==> config.mk <==
export PLATFORM = asap7
export DESIGN_NAME = fetch_timing_unit_flat
export DESIGN_NICKNAME = d
export VERILOG_FILES = /design/src/rtl/fetch_timing_if.sv /design/src/rtl/fetch_timing_unit.sv /design/src/flat_wrapper.sv
export SDC_FILE = /design/constraint.sdc
export NUM_CORES = 1
export LEC_CHECK = 0
export BUFFER_PORTS_ARGS = -buffer_cell BUFx4_ASAP7_75t_R
export CORE_MARGIN = 3
export CORE_UTILIZATION = 35
export CORNER = BC
export CTS_CLUSTER_SIZE = 14
export DETAILED_ROUTE_END_ITERATION = 8
export GPL_TIMING_DRIVEN = 0
export PLACE_DENSITY = 0.69
export SYNTH_ARGS = -nofsm -noshare
export SYNTH_HDL_FRONTEND = slang
export SYNTH_SLANG_ARGS = --single-unit
==> constraint.sdc <==
# times in ps, capacitances in fF
create_clock -name Clock -period 200 [get_ports Clock]
set_input_delay 10 -clock Clock [delete_from_list [all_inputs] [get_ports Clock]]
set_output_delay 10 -clock Clock [all_outputs]
set_load 2 [all_outputs]
==> src/rtl/fetch_timing_if.sv <==
// Timing-unit bus: decoder-side controls in, T-state vector and fetch strobes out.
interface fetch_timing_if #(
  parameter int T_STATES = 8,
  parameter int TW       = 4,
  parameter int BW       = 2,
  parameter int ICW      = 16
);
  logic                Stall;
  logic                SC_Clear;
  logic [T_STATES-1:0] Timing;
  logic [TW-1:0]       TCount;
  logic                Fetch;
  logic                Exec;
  logic                Mem_Read;
  logic                IR_Load;
  logic [BW-1:0]       IR_Beat;
  logic                PC_Inc;
  logic                Overrun;
  logic [ICW-1:0]      Inst_Count;

  // The timing unit drives the state outputs; the decoder drives Stall/SC_Clear.
  modport master (
    input  Stall, SC_Clear,
    output Timing, TCount, Fetch, Exec, Mem_Read, IR_Load, IR_Beat, PC_Inc,
           Overrun, Inst_Count
  );

  modport slave (
    output Stall, SC_Clear,
    input  Timing, TCount, Fetch, Exec, Mem_Read, IR_Load, IR_Beat, PC_Inc,
           Overrun, Inst_Count
  );
endinterface

==> src/rtl/fetch_timing_unit.sv <==
// T-state sequencer for the multi-cycle CPU: multi-beat IR fetch, execute states
// held until end-of-instruction, stall, sticky overrun and retired-instruction count.
module fetch_timing_unit #(
  parameter int T_STATES    = 8,
  parameter int FETCH_BEATS = 2,
  parameter int TW          = 4,
  parameter int BW          = 2,
  parameter int ICW         = 16
) (
  input  logic          Clock,
  input  logic          Reset,
  fetch_timing_if.master bus
);

  if (FETCH_BEATS < 1 || FETCH_BEATS > 4 ||
      T_STATES < FETCH_BEATS + 1 || T_STATES > 16 ||
      (1 << TW) < T_STATES || (1 << BW) < FETCH_BEATS) begin : g_param_check
    $error("fetch_timing_unit: illegal parameter combination");
  end

  localparam logic [TW-1:0] LAST_T = TW'(T_STATES - 1);
  localparam logic [TW-1:0] NBEATS = TW'(FETCH_BEATS);

  logic [TW-1:0]       tcount_q, tcount_d;
  logic [T_STATES-1:0] timing_q, timing_d;
  logic                overrun_q, overrun_d;
  logic [ICW-1:0]      icount_q, icount_d;
  logic                fetch;

  assign fetch = (tcount_q < NBEATS);

  // Priority below Reset: Stall, then fetch-always-advances, then SC_Clear, then advance/wrap.
  always_comb begin
    tcount_d  = tcount_q;
    overrun_d = overrun_q;
    icount_d  = icount_q;
    if (!bus.Stall) begin
      if (fetch) begin
        tcount_d = tcount_q + TW'(1);
      end else if (bus.SC_Clear) begin
        tcount_d = '0;
        icount_d = icount_q + ICW'(1);
      end else if (tcount_q == LAST_T) begin
        tcount_d  = '0;
        overrun_d = 1'b1;
      end else begin
        tcount_d = tcount_q + TW'(1);
      end
    end
  end

  // One-hot is registered from the next count so it is glitch-free and aligned with TCount.
  always_comb begin
    timing_d = '0;
    for (int k = 0; k < T_STATES; k++) begin
      timing_d[k] = (tcount_d == TW'(k));
    end
  end

  always_ff @(posedge Clock) begin
    if (!Reset) begin
      tcount_q  <= '0;
      timing_q  <= T_STATES'(1);
      overrun_q <= 1'b0;
      icount_q  <= '0;
    end else begin
      tcount_q  <= tcount_d;
      timing_q  <= timing_d;
      overrun_q <= overrun_d;
      icount_q  <= icount_d;
    end
  end

  assign bus.Timing     = timing_q;
  assign bus.TCount     = tcount_q;
  assign bus.Fetch      = fetch;
  assign bus.Exec       = ~fetch;
  assign bus.Mem_Read   = fetch & ~bus.Stall;
  assign bus.IR_Load    = fetch & ~bus.Stall;
  assign bus.PC_Inc     = fetch & ~bus.Stall;
  assign bus.IR_Beat    = fetch ? BW'(tcount_q) : '0;
  assign bus.Overrun    = overrun_q;
  assign bus.Inst_Count = icount_q;

endmodule

==> src/flat_wrapper.sv <==
// flat-port wrapper written by rule: the top's interface ports become plain ports
module fetch_timing_unit_flat 
#(
  parameter int T_STATES    = 8,
  parameter int FETCH_BEATS = 2,
  parameter int TW          = 4,
  parameter int BW          = 2,
  parameter int ICW         = 16
)
  (Clock, Reset, bus_Stall, bus_SC_Clear, bus_Timing, bus_TCount, bus_Fetch, bus_Exec, bus_Mem_Read, bus_IR_Load, bus_IR_Beat, bus_PC_Inc, bus_Overrun, bus_Inst_Count);
  fetch_timing_if #(.T_STATES(T_STATES), .TW(TW), .BW(BW), .ICW(ICW)) bus_i ();
  input  logic Clock;
  input  logic Reset;
  input wire logic [$bits(bus_i.Stall)-1:0] bus_Stall;
  input wire logic [$bits(bus_i.SC_Clear)-1:0] bus_SC_Clear;
  output wire logic [$bits(bus_i.Timing)-1:0] bus_Timing;
  output wire logic [$bits(bus_i.TCount)-1:0] bus_TCount;
  output wire logic [$bits(bus_i.Fetch)-1:0] bus_Fetch;
  output wire logic [$bits(bus_i.Exec)-1:0] bus_Exec;
  output wire logic [$bits(bus_i.Mem_Read)-1:0] bus_Mem_Read;
  output wire logic [$bits(bus_i.IR_Load)-1:0] bus_IR_Load;
  output wire logic [$bits(bus_i.IR_Beat)-1:0] bus_IR_Beat;
  output wire logic [$bits(bus_i.PC_Inc)-1:0] bus_PC_Inc;
  output wire logic [$bits(bus_i.Overrun)-1:0] bus_Overrun;
  output wire logic [$bits(bus_i.Inst_Count)-1:0] bus_Inst_Count;
  assign bus_i.Stall = bus_Stall;
  assign bus_i.SC_Clear = bus_SC_Clear;
  assign bus_Timing = bus_i.Timing;
  assign bus_TCount = bus_i.TCount;
  assign bus_Fetch = bus_i.Fetch;
  assign bus_Exec = bus_i.Exec;
  assign bus_Mem_Read = bus_i.Mem_Read;
  assign bus_IR_Load = bus_i.IR_Load;
  assign bus_IR_Beat = bus_i.IR_Beat;
  assign bus_PC_Inc = bus_i.PC_Inc;
  assign bus_Overrun = bus_i.Overrun;
  assign bus_Inst_Count = bus_i.Inst_Count;
  fetch_timing_unit #(.T_STATES(T_STATES), .FETCH_BEATS(FETCH_BEATS), .TW(TW), .BW(BW), .ICW(ICW)) u_core (.Clock(Clock), .Reset(Reset), .bus(bus_i));
endmodule
==> asap7_excerpts/config.mk <==
# Some lines of asap7/config.mk
# The design's config.mk overrides what is set with ?=.
export DONT_USE_CELLS          = *x1p*_ASAP7* *xp*_ASAP7*
export DONT_USE_CELLS          += SDF* ICG*
export IO_PLACER_H             ?= M4
export IO_PLACER_V             ?= M5
export PLACE_DENSITY ?= 0.60
export MIN_ROUTING_LAYER       ?= M2
export MIN_CLK_ROUTING_LAYER   ?= M4
export MAX_ROUTING_LAYER       ?= M7
==> asap7_excerpts/tech.lef <==
# Some lines of asap7/lef/asap7_tech_1x_201209.lef
LAYER M1
  TYPE ROUTING ;
  DIRECTION VERTICAL ;
  PITCH 0.036 ;
  WIDTH 0.018 ;
END M1
LAYER M2
  TYPE ROUTING ;
  DIRECTION HORIZONTAL ;
  WIDTH 0.018 ;
  PITCH 0.045 0.036 ;
END M2
LAYER M3
  TYPE ROUTING ;
  DIRECTION VERTICAL ;
  PITCH 0.036 ;
  WIDTH 0.018 ;
END M3
LAYER M4
  TYPE ROUTING ;
  DIRECTION HORIZONTAL ;
  PITCH 0.048 ;
  WIDTH 0.024 ;
END M4
LAYER M5
  TYPE ROUTING ;
  DIRECTION VERTICAL ;
  PITCH 0.048 ;
  WIDTH 0.024 ;
END M5
LAYER M6
  TYPE ROUTING ;
  DIRECTION HORIZONTAL ;
  PITCH 0.064 ;
  WIDTH 0.032 ;
END M6
LAYER M7
  TYPE ROUTING ;
  DIRECTION VERTICAL ;
  PITCH 0.064 ;
  WIDTH 0.032 ;
  TYPE ROUTING ;
  DIRECTION VERTICAL ;
END M7
# Some lines of asap7/lef/asap7sc7p5t_28_R_1x_220121a.lef
SITE asap7sc7p5t
  CLASS CORE ;
  SIZE 0.054 BY 0.270 ;
END asap7sc7p5t
==> asap7_excerpts/setRC.tcl <==
# Some lines of asap7/setRC.tcl
# Resistance in kohm and capacitance in fF, per um of wire. Final timing uses extracted values instead.
set_layer_rc -layer M2 -resistance 4.62311E-02 -capacitance 1.84542E-01
set_layer_rc -layer M3 -resistance 3.63251E-02 -capacitance 1.53955E-01
set_layer_rc -layer M4 -resistance 2.03083E-02 -capacitance 1.89434E-01
set_layer_rc -layer M5 -resistance 1.93005E-02 -capacitance 1.71593E-01
set_layer_rc -layer M6 -resistance 1.18619E-02 -capacitance 1.76146E-01
set_layer_rc -layer M7 -resistance 1.25311E-02 -capacitance 1.47030E-01
set_wire_rc -signal -resistance 3.23151E-02 -capacitance 1.73323E-01
set_wire_rc -clock -resistance 5.13971E-02 -capacitance 1.44549E-01
==> asap7_excerpts/cells.lib <==
/* Parts of the Liberty data used for synthesis and timing (excerpt, values as in the source).
   Cells: for some kinds of gate, the type with the most instances after synthesis. It also covers
   part of the worst setup path after layout. Delay tables are given for some arcs of that path. All
   files have the units and conditions of the first. Other cells, attributes and tables are omitted.
   */
/* asap7/lib/NLDM/asap7sc7p5t_INVBUF_RVT_FF_nldm_220122.lib.gz */
library (asap7sc7p5t_INVBUF_RVT_FF_nldm_211120) {
  delay_model : table_lookup;
  capacitive_load_unit (1,ff);
  leakage_power_unit : "1pW";
  time_unit : "1ps";
  voltage_unit : "1V";
  input_threshold_pct_fall : 50;
  input_threshold_pct_rise : 50;
  nom_temperature : 0;
  nom_voltage : 0.77;
  output_threshold_pct_fall : 50;
  output_threshold_pct_rise : 50;
  slew_lower_threshold_pct_fall : 10;
  slew_lower_threshold_pct_rise : 10;
  slew_upper_threshold_pct_fall : 90;
  slew_upper_threshold_pct_rise : 90;
  operating_conditions (PVT_0P77V_0C) {
    process : 1;
    temperature : 0;
    voltage : 0.77;
  }
  lu_table_template (delay_template_7x7_x1) {
    variable_1 : input_net_transition;
    variable_2 : total_output_net_capacitance;
  }
  cell (BUFx2_ASAP7_75t_R) {
    area : 0.0729;
    pin (Y) {
      direction : output;
      function : "A";
      timing () {
        related_pin : "A";
        timing_sense : positive_unate;
        timing_type : combinational;
        cell_fall (delay_template_7x7_x1) {
          index_1 ("5, 10, 20, 40, 80, 160, 320");
          index_2 ("1.44, 2.88, 5.76, 11.52, 23.04, 46.08, 92.16");
          values ( \
            "13.3951, 15.6055, 19.421, 26.363, 39.8217, 66.6058, 120.096", \
            "15.033, 17.2451, 21.0313, 27.9712, 41.4448, 68.2199, 121.71", \
            "18.1586, 20.3794, 24.1683, 31.066, 44.5322, 71.325, 124.821", \
            "22.9131, 25.2633, 29.1814, 36.1697, 49.6531, 76.4239, 129.922", \
            "29.5341, 32.0679, 36.0939, 43.2757, 56.7233, 83.4518, 136.725", \
            "38.7051, 41.5085, 45.8997, 53.2235, 66.7106, 93.3994, 146.873", \
            "51.8613, 55.0698, 59.9474, 67.7138, 81.4166, 108.192, 161.789" \
          );
        }
      }
    }
    pin (A) {
      direction : input;
      capacitance : 0.577042;
    }
  }
  cell (INVx1_ASAP7_75t_R) {
    area : 0.04374;
    leakage_power () {
      value : 32.6162;
    }
    pin (Y) {
      direction : output;
      function : "!A";
    }
    pin (A) {
      direction : input;
      capacitance : 0.683716;
    }
  }
  cell (INVx6_ASAP7_75t_R) {
    area : 0.11664;
    pin (Y) {
      direction : output;
      function : "!A";
      timing () {
        related_pin : "A";
        timing_sense : negative_unate;
        timing_type : combinational;
        cell_fall (delay_template_7x7_x1) {
          index_1 ("5, 10, 20, 40, 80, 160, 320");
          index_2 ("5.76, 11.52, 23.04, 46.08, 92.16, 184.32, 368.64");
          values ( \
            "5.25923, 7.54558, 12.1706, 21.2381, 39.4005, 75.7001, 148.283", \
            "6.56404, 9.11547, 13.6997, 22.7737, 41.0321, 77.1769, 149.725", \
            "8.30547, 11.6861, 16.925, 26.0873, 44.2612, 80.4318, 152.933", \
            "10.4255, 14.952, 21.8546, 32.4098, 50.4768, 86.7241, 159.118", \
            "12.9599, 18.9904, 28.2616, 42.1394, 63.324, 99.651, 172.202", \
            "15.8045, 23.828, 36.2248, 54.9012, 82.6565, 125.301, 197.909", \
            "18.2501, 29.0229, 45.5767, 70.5255, 107.816, 163.321, 248.183" \
          );
        }
      }
    }
    pin (A) {
      direction : input;
      capacitance : 3.86653;
    }
  }
}
/* asap7/lib/NLDM/asap7sc7p5t_OA_RVT_FF_nldm_211120.lib.gz */
library (asap7sc7p5t_OA_RVT_FF_nldm_211120) {
  cell (OA21x2_ASAP7_75t_R) {
    area : 0.10206;
    leakage_power () {
      value : 118.393;
    }
    pin (Y) {
      direction : output;
      function : "(A1 * B) + (A2 * B)";
    }
    pin (A1) {
      direction : input;
      capacitance : 0.618357;
    }
    pin (A2) {
      direction : input;
      capacitance : 0.64849;
    }
    pin (B) {
      direction : input;
      capacitance : 0.636321;
    }
  }
}
/* asap7/lib/NLDM/asap7sc7p5t_SIMPLE_RVT_FF_nldm_211120.lib.gz */
library (asap7sc7p5t_SIMPLE_RVT_FF_nldm_250407) {
  lu_table_template (delay_template_7x7) {
    variable_1 : input_net_transition;
    variable_2 : total_output_net_capacitance;
  }
  cell (AND3x1_ASAP7_75t_R) {
    area : 0.08748;
    cell_leakage_power : 64.4823;
    leakage_power () {
      value : 64.4823;
    }
    pin (Y) {
      direction : output;
      function : "(A * B * C)";
    }
    pin (A) {
      direction : input;
      capacitance : 0.653322;
    }
    pin (B) {
      direction : input;
      capacitance : 0.612447;
    }
    pin (C) {
      direction : input;
      capacitance : 0.645417;
    }
  }
  cell (NAND3x2_ASAP7_75t_R) {
    area : 0.2916;
    pin (Y) {
      direction : output;
      function : "(!A) + (!B) + (!C)";
      timing () {
        related_pin : "C";
        timing_sense : negative_unate;
        timing_type : combinational;
        cell_rise (delay_template_7x7) {
          index_1 ("5, 10, 20, 40, 80, 160, 320");
          index_2 ("1.44, 2.88, 5.76, 11.52, 23.04, 46.08, 92.16");
          values ( \
            "11.0168, 13.1208, 17.181, 25.0695, 40.6003, 71.4848, 133.091", \
            "12.6401, 14.7646, 18.8369, 26.7509, 42.2988, 73.1862, 134.822", \
            "16.028, 18.1761, 22.2731, 30.2018, 45.773, 76.6707, 138.349", \
            "21.4927, 24.2158, 28.9988, 37.2159, 52.8142, 83.7323, 145.382", \
            "29.5332, 33.115, 39.2086, 49.7299, 66.9229, 97.8938, 159.523", \
            "42.0154, 46.4477, 54.2482, 68.0439, 90.321, 126.134, 188.074", \
            "61.843, 67.5094, 77.646, 95.2801, 124.27, 171.071, 243.966" \
          );
        }
      }
    }
    pin (A) {
      direction : input;
      capacitance : 2.8911;
    }
    pin (B) {
      direction : input;
      capacitance : 2.82094;
    }
    pin (C) {
      direction : input;
      capacitance : 2.6173;
    }
  }
  cell (NOR2x1_ASAP7_75t_R) {
    area : 0.08748;
    cell_leakage_power : 45.8729;
    leakage_power () {
      value : 45.8729;
    }
    pin (Y) {
      direction : output;
      function : "(!A * !B)";
    }
    pin (A) {
      direction : input;
      capacitance : 1.08944;
    }
    pin (B) {
      direction : input;
      capacitance : 1.10419;
    }
  }
}
/* asap7/lib/NLDM/asap7sc7p5t_SEQ_RVT_FF_nldm_220123.lib */
library (asap7sc7p5t_SEQ_RVT_FF_nldm_220123) {
  cell (DFFHQNx1_ASAP7_75t_R) {
    area : 0.2916;
    leakage_power () {
      value : 150.698;
    }
    pin (QN) {
      direction : output;
      function : "IQN";
    }
    pin (CLK) {
      direction : input;
      capacitance : 0.52201;
    }
    pin (D) {
      direction : input;
      capacitance : 0.62135;
    }
    ff (IQN,IQNN) {
      clocked_on : "CLK";
      next_state : "!D";
    }
  }
}
Cells and area after synthesis, for the excerpt's cell types
instances and area
  library cell                   number  area (sq um)
  INVx1                          32      1.400
  DFFHQNx1                       29      8.456
  AND3x1                         14      1.225
  NOR2x1                         10      0.875
  OA21x2                         8       0.816
  BUFx2                          8       0.583
  NAND3x2                        1       0.292
  INVx6                          1       0.117
  types not in the excerpt (28)  79      8.865
  all cells                      182     22.628

Worst setup path after layout, arc by arc
Loads are pin plus wire capacitance. Wire resistance can move a delay away from a plain table lookup.

start of the path
  path type = register to output
  clock arrival at the launching flip-flop = 37.4 ps

arcs
  library cell  timing arc  transitions  wire delay to the input (ps)  input transition (ps)  output load (fF)  cell delay (ps)
  DFFHQNx2      CLK->QN     rise->fall   0.0                           23.9                   6.40              56.4
  NAND3x2       C->Y        fall->rise   0.8                           31.0                   6.13              26.4
  INVx6         A->Y        rise->fall   0.4                           31.9                   7.53              10.4
  AND2x2        B->Y        fall->fall   0.2                           14.7                   1.90              17.7
  BUFx2         A->Y        fall->fall   0.1                           8.6                    0.68              13.4
  BUFx4         A->Y        fall->fall   0.1                           5.1                    2.40              18.5

end of the path
  arrival time = 182.1 ps
  required time = 190.0 ps
  slack = 7.9 ps

==> metrics.yaml <==
cells_and_area:
  regArea_um2: 8.47
  diodes: 0
  nFillCells: 346
  drive_gt1_frac: 0.410
  nNetsFinal: 230
  final_core_util: 0.481
  synthToLayoutAreaGrowth_pct: 28.4
  multi_input_comb_area_um2: 11.5
clock_tree:
  insertion_delay_ps: 38
  cts_buffers: 5
  cts_root_buffer: "BUFx2"
  clockBufferDepth: 2
  clkTransAtPathRegs_ps: 24
  cts_hold_buf: 0
  cts_tree: "done"
  htreeDepth: 2
  cts_num_sinks: 29
yosys:
  synthesis.area_um2: 22.6
  ys_seq_elements: 29
  yosysTopAreaCell: "DFFHQNx1"
  avgSynthCellArea_um2: 0.124
  synthTopCellsByCount: "INVx1 (32), DFFHQNx1 (29), AND3x1 (14), AND2x2 (11), NOR2x1 (10)"
  synthAdderAreaFrac: 0
  async_flop_share: 0
  synthFlopType: "DFFHQNx1"
  ys_seq_area_frac: 0.374
  synth-compound-area-share: 0.153
  synth_comb_area_leader: "simple AND/OR/NAND/NOR gates"
  synth_xor_area_frac: 0.0213
  syn_inst: 182
  post-synth-top-count-cell: "INVx1"
  synthDistinctLibCells: 36
  syn-num-nets: 186
  yosysTopAreaCellShare: 0.374
  yosysWarnings: 1
  synth_area_leaders: "DFFHQNx1 (37%), INVx1 (6.2%), AND3x1 (5.4%), AND2x2 (4.3%), NOR2x1 (3.9%)"
  yosys.area_share.simple: 0.335
timing:
  relSlewSlack: 0.802
  finalSetupViolations: 0
  timing.final.ws_setup_ps: 7.91
  fin_skew_ps: 4.02
  worst_pin_slew_ps: 63.4
  clock.fmax_mhz: 5210
  setup_tns_ps: 0
  hold_viol: 0
  period_needed_ps: 192
  slew_violations: 0
  fin_crit_sh: 0.960
  rsz0062_at_grt: "false"
critical_path:
  slowest_stage: "DFFHQNx2"
  worstPathArrival_ps: 182
  worst-path-buf-inv: 3
  cp-end-kind: "primary output"
  rrSetupSlack_ps: 13
  crit_type: "reg2out"
  worst-path-stages: 5
  slowest_delay_ps: 56
  cp-start-kind: "register"
  critPathRequiredTime_ps: 190
  r2r_cells: 5
  worstPathCellList: "NAND3x2 -> INVx6 -> AND2x2 -> BUFx2 -> BUFx4"
  cp_max_fo: 9
  cp_top_family: "flip-flops"
detailed_routing:
  wl_per_cell_um: 1.71
  first_pass_iters: 2
  ant_nets: 0
  via_per_inst: 5.64
  drc: 0
  drt_iter0_drc: 10
  vias: 1595
  routed_wl_um: 485
power_and_ir_drop:
  powerDensity_mw_per_mm2: 17100
  swShare: 0.248
  netSwitchingPower_mw: 0.123
  intPower_mw: 0.373
  p_comb_frac: 0.147
  pwr-share-clk: 0.399
  pwr-share-seq: 0.454
  peakVddDrop_uv: 3890
  p_leak_nw: 18.8
floorplanning:
  rows: 28
  die_h_um: 14.0
  ios: 40
  dieWidth_um: 14.0
  core_um2: 60.4
  die_area_um2: 197
  start_util: 0.375
grt:
  grt_pass1_vias: 1487
  grt_max_degree: 11
  grt_pass1_wl_um: 752
  grt-ovfl-total: 0
  grt_usage: 0.0303
placement:
  gp_congestion: 0.484
  dpl_worst_slack_ps: 6.03
  io_buffers: 37
  dp_hpwl_um: 401
run:
  maxCapViolCount: 0
outcome:
  status: "completed"
worst_hold_path:
  whs_path_depth: 3
  hp-class: "in2reg"
## worst paths after layout
check | start | end
hold / removal | Reset | u_core.bus.Inst_Count[14]$_SDFFE_PN0P_
setup / recovery | u_core.bus.TCount[3]$_SDFF_PN0_ | bus_Mem_Read
setup reg to reg | u_core.bus.TCount[3]$_SDFF_PN0_ | u_core.bus.Inst_Count[9]$_SDFFE_PN0P_
hold reg to reg | u_core.bus.Overrun$_SDFFE_PN0P_ | u_core.bus.Overrun$_SDFFE_PN0P_
## metal layers
layer,up-vias,part of all wire,wire length [um],track usage
M1,686,-,-,-
M2,816,0.38,183,0.0587
M3,73,0.41,200,0.0535
M4,20,0.17,81,0.0252
M5,0,0.039,19,0.0122
M6,0,0,0,0
M7,-,0,0,0
## cells in the final DEF (no fill, tap or decap), types with 3 or more instances in the layout
cell / synthesis / layout
BUFx4: 0 / 37
INVx1: 32 / 32
DFFHQNx1: 29 / 28
AND3x1: 14 / 14
BUFx2: 8 / 13
AND2x2: 11 / 11
NOR2x1: 10 / 10
OA21x2: 8 / 8
OR4x1: 7 / 7
NAND2x1: 7 / 7
AO21x1: 6 / 6
OR3x1: 6 / 6
OR2x2: 4 / 4
NOR3x1: 4 / 4
OAI21x1: 4 / 4
AND4x1: 3 / 3
AND5x1: 3 / 3
AOI21x1: 3 / 3
## worst reg2reg max path: cells and delay by family (launching register included)
| kind | cells | stage delay [ps] |
|---|---|---|
| AND/OR/NAND/NOR | 3 | 92 |
| flip-flops | 1 | 56 |
| AO/OA/AOI/OAI | 1 | 27 |
| buffers and inverters | 1 | 11 |
## per-stage QoR
stage	total power, mW	std cells	instance area [um2]	hold WS (ps)
after floorplan	0.286	182	22.6	23.9
after global placement	0.308	275	28.0	36.3
after detailed placement	0.308	275	28.0	36.7
after CTS	0.499	283	29.0	3.94
after global routing	0.507	283	29.0	4.89
final	0.496	283	29.0	5.28
## power groups by stage
stage | combinational, mW | sequential [mW] | clock (mW)
after detailed placement | 0.0740 | 0.234 | 0
after CTS | 0.0741 | 0.225 | 0.200
after global routing | 0.0769 | 0.225 | 0.205
after global placement | 0.0738 | 0.234 | 0
final | 0.0731 | 0.225 | 0.198
after floorplan | 0.0521 | 0.234 | 0
## cell families after synthesis
family	count (synthesis)
DFF	29
and+or+nand+nor	76
buffers and inverters	45
xor gates and xnor gates	3
other	1
AOI/OAI and AO/OA	28
## registers in the layout, indices dropped and copies added, names as in the netlist
| name | cells |
|---|---|
| u_core.bus.Inst_Count | 16 |
| u_core.bus.Overrun | 1 |
| u_core.bus.TCount | 4 |
| u_core.bus.Timing | 8 |
## final cells by class
cell class	count	area share
Timing Repair Buffer	37	0.130
Tie cell	1	0.00151
Multi-Input combinational cell	107	0.397
Sequential cell	29	0.292
Buffer	12	0.0371
Clock inverter	1	0.00251
Inverter	33	0.0522
Tap cell	56	0.0562
Clock buffer	7	0.0316
## timing repair
| item | 4_1_cts | 5_1_grt |
|---|---|---|
| gates resized for setup | 0 | 1 |
| setup buffers | 0 | 0 |
| setup endpoints to repair | 0 | 2 |
Note: power is estimated with default switching activity, not from simulation.
